## config.mk

```make
export PLATFORM = ihp-sg13g2
export DESIGN_NAME = eth_rx_stream_reader
export DESIGN_NICKNAME = d
export VERILOG_FILES = /design/src/rtl/eth_rx_stream_reader.sv
export SDC_FILE = /design/constraint.sdc
export NUM_CORES = 1
export LEC_CHECK = 0
export ABC_AREA = 0
export BUFFER_PORTS_ARGS = -buffer_cell sg13g2_buf_4
export CORE_MARGIN = 18
export CORE_UTILIZATION = 44
export DETAILED_ROUTE_END_ITERATION = 12
export PLACE_DENSITY = 0.78
export SETUP_SLACK_MARGIN = 0.5
export SLEW_MARGIN = 40
export SYNTH_ARGS = -nofsm -noshare
export SYNTH_HDL_FRONTEND = slang
export SYNTH_SLANG_ARGS = --single-unit
```

## constraint.sdc

```tcl
create_clock -name clk -period 1 [get_ports clk]
set_input_delay 0.15 -clock clk [delete_from_list [all_inputs] [get_ports clk]]
set_output_delay 0.15 -clock clk [all_outputs]
set_load 0.01 [all_outputs]
```

## src/rtl/eth_rx_stream_reader.sv

```systemverilog
// eth_rx_stream_reader: iob_eth register-bus master that drains one frame to a byte stream.
// Define ETH_RX_TIMEOUT_EN to add the poll timeout and its timeout pulse port.
`ifndef ETH_ADDR_W
`define ETH_ADDR_W 12
`endif
`ifndef ETH_STATUS
`define ETH_STATUS 0
`endif
`ifndef ETH_RCVACK
`define ETH_RCVACK 4
`endif
`ifndef ETH_RX_NBYTES
`define ETH_RX_NBYTES 8
`endif
`ifndef ETH_DATA
`define ETH_DATA 2048
`endif

module eth_rx_stream_reader #(
  parameter int ETH_ADDR_W = `ETH_ADDR_W,
  parameter int NBYTES     = 238,
  parameter int HDR_OFFSET = 14,
  parameter int TIMEOUT    = 100000
) (
  input  logic                  clk,
  input  logic                  rst,
  input  logic                  start,
  output logic                  busy,
  output logic                  done,
  output logic                  m_valid,
  output logic [7:0]            m_data,
  output logic                  m_last,
  input  logic                  m_ready,
  output logic                  eth_sel,
  output logic                  eth_we,
  output logic [ETH_ADDR_W-1:0] eth_addr,
  output logic [31:0]           eth_data_in,
  input  logic [31:0]           eth_data_out,
  input  logic                  eth_ready
`ifdef ETH_RX_TIMEOUT_EN
  ,
  output logic                  timeout
`endif
);

  localparam int CW = $clog2(NBYTES + 1);

  localparam logic [ETH_ADDR_W-1:0] A_NB =
    ETH_ADDR_W'(`ETH_RX_NBYTES);
  localparam logic [ETH_ADDR_W-1:0] A_ST =
    ETH_ADDR_W'(`ETH_STATUS);
  localparam logic [ETH_ADDR_W-1:0] A_ACK =
    ETH_ADDR_W'(`ETH_RCVACK);
  localparam logic [ETH_ADDR_W-1:0] A_RD0 =
    ETH_ADDR_W'(`ETH_DATA + HDR_OFFSET);
  localparam logic [CW-1:0] LAST = CW'(NBYTES - 1);

  if (NBYTES < 1 || NBYTES > 1500 || TIMEOUT < 1) begin : g_bad_cfg
    $error("eth_rx_stream_reader: illegal NBYTES or TIMEOUT");
  end

  typedef enum logic [2:0] {
    IDLE, CFG, POLL, RD, OUT, ACK, DONE
  } state_t;

  state_t        state;
  logic [CW-1:0] cnt;
  logic          xfer_end;
  logic          unused_rd_bits;

  // eth_ready only counts while our own select is up
  assign xfer_end       = eth_sel & eth_ready;
  assign unused_rd_bits = ^eth_data_out[31:8];

`ifdef ETH_RX_TIMEOUT_EN
  localparam int PW = $clog2(TIMEOUT + 1);
  logic [PW-1:0] pcnt;
  logic          pexp;
  assign pexp = (pcnt >= PW'(TIMEOUT));
`endif

  always_ff @(posedge clk or posedge rst) begin
    if (rst) begin
      state       <= IDLE;
      cnt         <= '0;
      busy        <= 1'b0;
      done        <= 1'b0;
      m_valid     <= 1'b0;
      m_data      <= '0;
      m_last      <= 1'b0;
      eth_sel     <= 1'b0;
      eth_we      <= 1'b0;
      eth_addr    <= '0;
      eth_data_in <= '0;
`ifdef ETH_RX_TIMEOUT_EN
      pcnt        <= '0;
      timeout     <= 1'b0;
`endif
    end else begin
      done <= 1'b0;
`ifdef ETH_RX_TIMEOUT_EN
      timeout <= 1'b0;
      if (state == POLL && !pexp)
        pcnt <= pcnt + 1'b1;
`endif
      unique case (state)
        IDLE: begin
          if (start && !done) begin
            busy  <= 1'b1;
            state <= CFG;
          end
        end
        CFG: begin
          if (xfer_end) begin
            eth_sel <= 1'b0;
            eth_we  <= 1'b0;
            state   <= POLL;
`ifdef ETH_RX_TIMEOUT_EN
            pcnt    <= '0;
`endif
          end else if (!eth_sel) begin
            eth_sel     <= 1'b1;
            eth_we      <= 1'b1;
            eth_addr    <= A_NB;
            eth_data_in <= 32'(NBYTES);
          end
        end
        POLL: begin
          if (xfer_end) begin
            eth_sel <= 1'b0;
            if (eth_data_out[1]) begin
              cnt   <= '0;
              state <= RD;
            end
`ifdef ETH_RX_TIMEOUT_EN
          end else if (!eth_sel && pexp) begin
            timeout <= 1'b1;
            busy    <= 1'b0;
            state   <= IDLE;
`endif
          end else if (!eth_sel) begin
            eth_sel  <= 1'b1;
            eth_we   <= 1'b0;
            eth_addr <= A_ST;
          end
        end
        RD: begin
          if (xfer_end) begin
            eth_sel <= 1'b0;
            m_data  <= eth_data_out[7:0];
            m_valid <= 1'b1;
            m_last  <= (cnt == LAST);
            state   <= OUT;
          end else if (!eth_sel) begin
            eth_sel  <= 1'b1;
            eth_we   <= 1'b0;
            eth_addr <= A_RD0 + ETH_ADDR_W'(cnt);
          end
        end
        OUT: begin
          if (m_ready) begin
            m_valid <= 1'b0;
            m_last  <= 1'b0;
            if (cnt == LAST) begin
              state <= ACK;
            end else begin
              cnt   <= cnt + 1'b1;
              state <= RD;
            end
          end
        end
        ACK: begin
          if (xfer_end) begin
            eth_sel <= 1'b0;
            eth_we  <= 1'b0;
            state   <= DONE;
          end else if (!eth_sel) begin
            eth_sel     <= 1'b1;
            eth_we      <= 1'b1;
            eth_addr    <= A_ACK;
            eth_data_in <= 32'd1;
          end
        end
        DONE: begin
          done  <= 1'b1;
          busy  <= 1'b0;
          state <= IDLE;
        end
        default: state <= IDLE;
      endcase
    end
  end

endmodule

```

==> impl_metrics.env, run 1 <==
export IMPL_outcome="complete, no violations"
export IMPL_worstMarginPinSlew_ns=0.259
export IMPL_cts_max_path_buffers=2
export IMPL_wl_metal3_um=3440
export IMPL_die_h_um=125
export IMPL_dp_hpwl_um=5250
export IMPL_fp_dieW_um=125
export IMPL_cp_cell_sequence="buf_1 > buf_8 > buf_8 > nand2_2 > nand3_1 > buf_4 > a21o_1"
export IMPL_pwr_density_cell_nw_per_um2=1240
export IMPL_numCtsBuffers=9
export IMPL_synth_cell_types=29
export IMPL_synth_top_area_cell="dfrbpq_1"
export IMPL_synth_main_ff_cell="dfrbpq_1"
export IMPL_yosysWarnings=1
export IMPL_routed_wl_metal4_um=472
export IMPL_vias=1878
export IMPL_diodes=0
export IMPL_max_freq_mhz=1030
export IMPL_arrival_ns=1.08
export IMPL_criticalPathCategory="register to register"
export IMPL_cap_viol_max_count=0
export IMPL_end_kind="register"
export IMPL_cp_slowest_cell="dfrbpq_2"
export IMPL_setup_worst_path_start="state[2]"
export IMPL_viasPerCell=5.61
export IMPL_totalPowerFinal_mw=6.68
export IMPL_drv_fanout=0
export IMPL_r2r_start="state[2]"
export IMPL_start_util_pct=44.9
export IMPL_grt_max_degree=9
export IMPL_drt_iter0_drc=179
export IMPL_routabilityCongestion=0.538
export IMPL_required_ns=1.11
export IMPL_fill_cells=303
export IMPL_rsz0062_at_grt="yes"
export IMPL_io_pins=95
export IMPL_clkSlewWorstSetupHoldPaths_ns=0.04
export IMPL_drcViolationCount=0
export IMPL_clock_sinks=37
export IMPL_yosysSeqAreaShare_pct=52.5
export IMPL_grt_ovfl_total=0
export IMPL_fin_nets=370
export IMPL_hold_viol=0
export IMPL_fin_skew_ns=0.00575
export IMPL_static_leakage_power_nw=203
export IMPL_wl_metal2_um=4920
export IMPL_hp_class="input pin to register"
export IMPL_grtUsageTotal_pct=7.56
export IMPL_cp_slowest_stage_delay_ns=0.20
export IMPL_htree_levels=3
export IMPL_setup_worst_path_start_class="register"
export IMPL_setup_viol=0
export IMPL_synth_area_leaders="dfrbpq_1, buf_1, mux2_1, o21ai_1, nand2_1"
export IMPL_coreArea_um2=7680
export IMPL_synth_most_common_cell="dfrbpq_1"
export IMPL_antenna_left=0
export IMPL_path_common_cell="buf_8"
export IMPL_synthTopCellsByCount="dfrbpq_1, buf_1, nand2_1"
export IMPL_drive_gt1_share_pct=45.4
export IMPL_io_buffers=43
export IMPL_ir_drop_v=0.0158
export IMPL_cts_hold_buf=0
export IMPL_drv_slew=0
export IMPL_utilization_pct=70.3
export IMPL_hold_start="eth_data_out[4]"
export IMPL_syn_area_per_cell_um2=16.6
export IMPL_fin_tns_setup_ns=0
export IMPL_areaGrowthSynthToFinish_pct=56.5
export IMPL_syn_inst=208
export IMPL_dieArea_um2=15500
export IMPL_grt_antenna_before_repair=0
export IMPL_fin_crit_sh_pct=96.9
export IMPL_slew_headroom_pct=89.7
export IMPL_finalCriticalPeriod_ns=0.969
export IMPL_wl_um=8830
export IMPL_grt_pass1_wl_um=12900
export IMPL_wl_per_cell_um=26.4
export IMPL_row_count=23
export IMPL_synth_cell_area_um2=3450
export IMPL_cts_tree="done"
export IMPL_worstPathMaxFanout=8
export IMPL_ys_ff_latch=37
export IMPL_clkLatencyLatePin_ns=0.23
export IMPL_grt_pass1_vias=1847
export IMPL_taps=0
export IMPL_synth_top_cell_area_share_pct=52.5
export IMPL_drt_pass1_iter_count=4
export IMPL_cts_root_buf="buf_4"
metrics by stage:
| stage | hold WS, ns | std cells | worst slack [ns] | cell area (µm²) |
|---|---|---|---|---|
| CTS | 0.108 | 328 | 0.0973 | 5240 |
| global placement | 0.277 | 260 | 0.00522 | 4190 |
| floorplan | 0.279 | 234 | 0.0658 | 3760 |
| detailed placement | 0.281 | 260 | -0.00227 | 4190 |
| finish | 0.111 | 335 | 0.0306 | 5400 |
| global route | 0.0902 | 335 | -0.0124 | 5400 |
worst paths after layout:
| check | slack, ns | endpoint | cells after the start |
|---|---|---|---|
| max | 0.03 | eth_addr[8] | 7 |
| min in group asynchronous | 0.13 | m_valid | 2 |
| min | 0.11 | m_data[4] | 2 |
| max reg2reg | 0.03 | eth_addr[8] | 7 |
| min reg2reg | 0.35 | m_valid | 1 |
| max in group asynchronous | 0.55 | eth_addr[0] | 4 |
report_power, final:
part	switching, mW	internal (mW)
Sequential	0.271	2.71
Clock	0.354	0.350
Combinational	1.20	1.80
sequential cells by signal, indices dropped and copies added (netlist names):
signal,cells
eth_we,1
cnt,8
done,1
eth_addr,10
busy,1
eth_data_in,2
eth_sel,1
m_last,1
m_data,8
state,3
m_valid,1
critical path: cells and delay by family (launching register included):
kind / cells / cell delay [ns]
AOI/OAI and AO/OA: 1 / 0.13
and+or+nand+nor: 2 / 0.17
buffers and inverters: 4 / 0.37
DFF: 1 / 0.20
cell families after synthesis:
logic type                count (synthesis)  share of synthesized area (%)
and+or+nand+nor                          71                           18.0
buffers and inverters                    50                           11.1
muxes                                    11                           5.78
AOI/OAI and AO/OA                        28                           8.09
xor gates and xnor gates                 10                           4.21
DFF                                      37                           52.5
other                                     1                          0.210
repair_timing:
item,CTS,global route
gates resized for setup,101,18
setup buffers,55,7
setup endpoints to repair,68,68
pin swaps,25,15
cells in the final DEF (no fill, tap or decap), drive strengths merged:
master / n
nor2b: 1
mux2: 11
buf: 137
or2: 3
tielo: 27
nand3: 6
o21ai: 16
inv: 14
a21oi: 4
nand2: 18
dfrbpq: 37
a21o: 4
a22oi: 3
and2: 2
nor2: 16
nand2b: 9
or4: 1
xor2: 3
nand4: 3
nor3: 6
nor4: 4
nand3b: 2
a221oi: 1
xnor2: 7
layer usage:
metal | GRT usage (%) | vias to the layer above | part of all wire, %
Metal1 | - | 915 | -
Metal2 | 20.8 | 883 | 56
Metal3 | 10.8 | 80 | 39
Metal4 | 0 | 0 | 5.3
Metal5 | 0 | - | 0
cell type report:
type | instances | area, µm² | area share, %
multi-input cells | 120 | 1380 | 25.6
inverters | 11 | 68.9 | 1.28
clock inverters | 3 | 16.3 | 0.302
repair buffers | 127 | 1720 | 31.9
clock buffers | 10 | 138 | 2.55
flip-flops and latches | 37 | 1880 | 34.8
tie cells | 27 | 196 | 3.63
No activity file was read; power rests on OpenSTA's default activity.
==> run 2, diff against run 1 <==
Settings changed: REMOVE_ABC_BUFFERS set to 1.
==> impl_metrics.env, run 2 (synthesized netlist as in run 1, its figures left out) <==
export IMPL_outcome="complete, no violations"
export IMPL_dieArea_um2=15500
export IMPL_dpl_cell_area_um2=4190
export IMPL_rsz0062_at_grt="yes"
export IMPL_arrival_ns=1.08
export IMPL_pwr_density_cell_nw_per_um2=1230
export IMPL_hp_class="input pin to register"
export IMPL_grt_ovfl_total=0
export IMPL_fp_dieW_um=125
export IMPL_slew_headroom_pct=91.3
export IMPL_fin_tns_setup_ns=0
export IMPL_end_kind="register"
export IMPL_die_h_um=125
export IMPL_cts_root_buf="buf_4"
export IMPL_io_pins=95
export IMPL_cts_max_path_buffers=2
export IMPL_max_freq_mhz=1030
export IMPL_cts_tree="done"
export IMPL_cap_viol_max_count=0
export IMPL_cp_slowest_stage_delay_ns=0.20
export IMPL_vias=1731
export IMPL_fin_crit_sh_pct=97.0
export IMPL_setup_worst_path_start_class="register"
export IMPL_diodes=0
export IMPL_metal2_usage_pct=18.9
export IMPL_drv_slew=0
export IMPL_antenna_left=0
export IMPL_start_util_pct=44.9
export IMPL_final_cell_mix="buf_1, buf_8, dfrbpq_2, buf_4, tielo"
export IMPL_drv_fanout=0
export IMPL_cts_hold_buf=0
export IMPL_drcViolationCount=0
export IMPL_layout_commonest_cell="buf_1"
export IMPL_required_ns=1.11
export IMPL_grt_max_degree=9
export IMPL_coreArea_um2=7680
export IMPL_criticalPathCategory="register to register"
export IMPL_finalCriticalPeriod_ns=0.970
export IMPL_io_buffers=43
export IMPL_totalPowerFinal_mw=6.44
export IMPL_fin_skew_ns=0.00481
export IMPL_grt_pass1_wl_um=11700
export IMPL_cp_cell_sequence="buf_2 > buf_8 > nor2_2 > nand4_1 > nand3b_1 > o21ai_1"
export IMPL_clkSlewWorstSetupHoldPaths_ns=0.04
export IMPL_areaGrowthSynthToFinish_pct=52.3
export IMPL_dp_hpwl_um=5110
export IMPL_regMostFlops="eth_addr"
export IMPL_cp_slowest_cell="dfrbpq_2"
export IMPL_clkLatencyLatePin_ns=0.23
export IMPL_row_count=23
export IMPL_clock_sinks=37
export IMPL_worstPathMaxFanout=6
export IMPL_hold_viol=0
export IMPL_grtUsageTotal_pct=6.84
export IMPL_worstMarginPinSlew_ns=0.219
export IMPL_htree_levels=3
export IMPL_largest_reg_flops=10
export IMPL_grtUsagemetal4_pct=0
export IMPL_crit_family="simple AND/OR/NAND/NOR gates"
export IMPL_drt_iter0_drc=121
export IMPL_setup_viol=0
export IMPL_ir_drop_v=0.00863
export IMPL_static_leakage_power_nw=205
export IMPL_top_regs="eth_addr (10), cnt (8), m_data (8)"
export IMPL_numCtsBuffers=9
export IMPL_routabilityCongestion=0.504
export IMPL_drive_gt1_share_pct=40.5
export IMPL_drt_pass1_iter_count=4
export IMPL_worst_path_buf_inv=2
export IMPL_holdWs_ns=0.110
export IMPL_taps=0
export IMPL_grt_pass1_vias=1770
export IMPL_wl_per_cell_um=25.0
export IMPL_wl_um=8160
export IMPL_grt_antenna_before_repair=0
export IMPL_fill_cells=326
export IMPL_viasPerCell=5.31
export IMPL_fin_nets=362
export IMPL_use_metal3_pct=9.69
export IMPL_busiest_layer="Metal2"
export IMPL_stdcell_area_um2=5260
## run 2: cell types whose count changed in the layout (fill, tap and decap cells not counted), sizes merged
cell,before,now
buf,137,128
## run 2: final timing paths
check                      slack (ns)  depth (start not counted)            start     endpoint
max in group asynchronous        0.51                          4              rst  eth_addr[4]
min                              0.11                          2  eth_data_out[4]    m_data[4]
min reg2reg                      0.32                          2      eth_addr[2]  eth_addr[2]
min in group asynchronous        0.20                          2              rst       m_last
max                              0.03                          6         state[1]       cnt[3]
max reg2reg                      0.03                          6         state[1]       cnt[3]
## run 2: area by class of cell
type	instances	area (µm²)	area share [%]
Sequential cell	37	1870	35.6
Timing Repair Buffer	119	1620	30.8
Multi-Input combinational cell	120	1360	25.8
Tie cell	27	196	3.73
Clock buffer	9	131	2.49
Inverter	11	67.1	1.28
Clock inverter	3	16.3	0.311
## run 2: stage by stage
stage          instances  setup WS (ns)  util (%)
2_1_floorplan        195        -0.0360         -
3_3_place_gp         266         0.0445      54.6
3_5_place_dp         266         0.0195      54.6
4_1_cts              313         0.0867      65.2
5_1_grt              326        -0.0117      68.5
6_report             326         0.0298      68.5
## run 2: per-layer routing
layer,vias up,wire [µm]
Metal4,0,251
Metal3,38,3160
Metal2,788,4750
Metal5,-,0
Metal1,905,-
## run 2: report_power, final
| group | total [mW] | switching [mW] | internal (mW) |
|---|---|---|---|
| Clock | 0.683 | 0.345 | 0.338 |
| Sequential | 2.97 | 0.268 | 2.70 |
| Combinational | 2.79 | 1.09 | 1.69 |
| Total | 6.44 | 1.71 | 4.73 |
## run 2: timing repair
| action | CTS | global route |
|---|---|---|
| gates cloned | 0 | 0 |
| pin swaps | 22 | 16 |
| setup endpoints to repair | 68 | 83 |
| gates resized for setup | 79 | 28 |
| setup buffers | 35 | 13 |
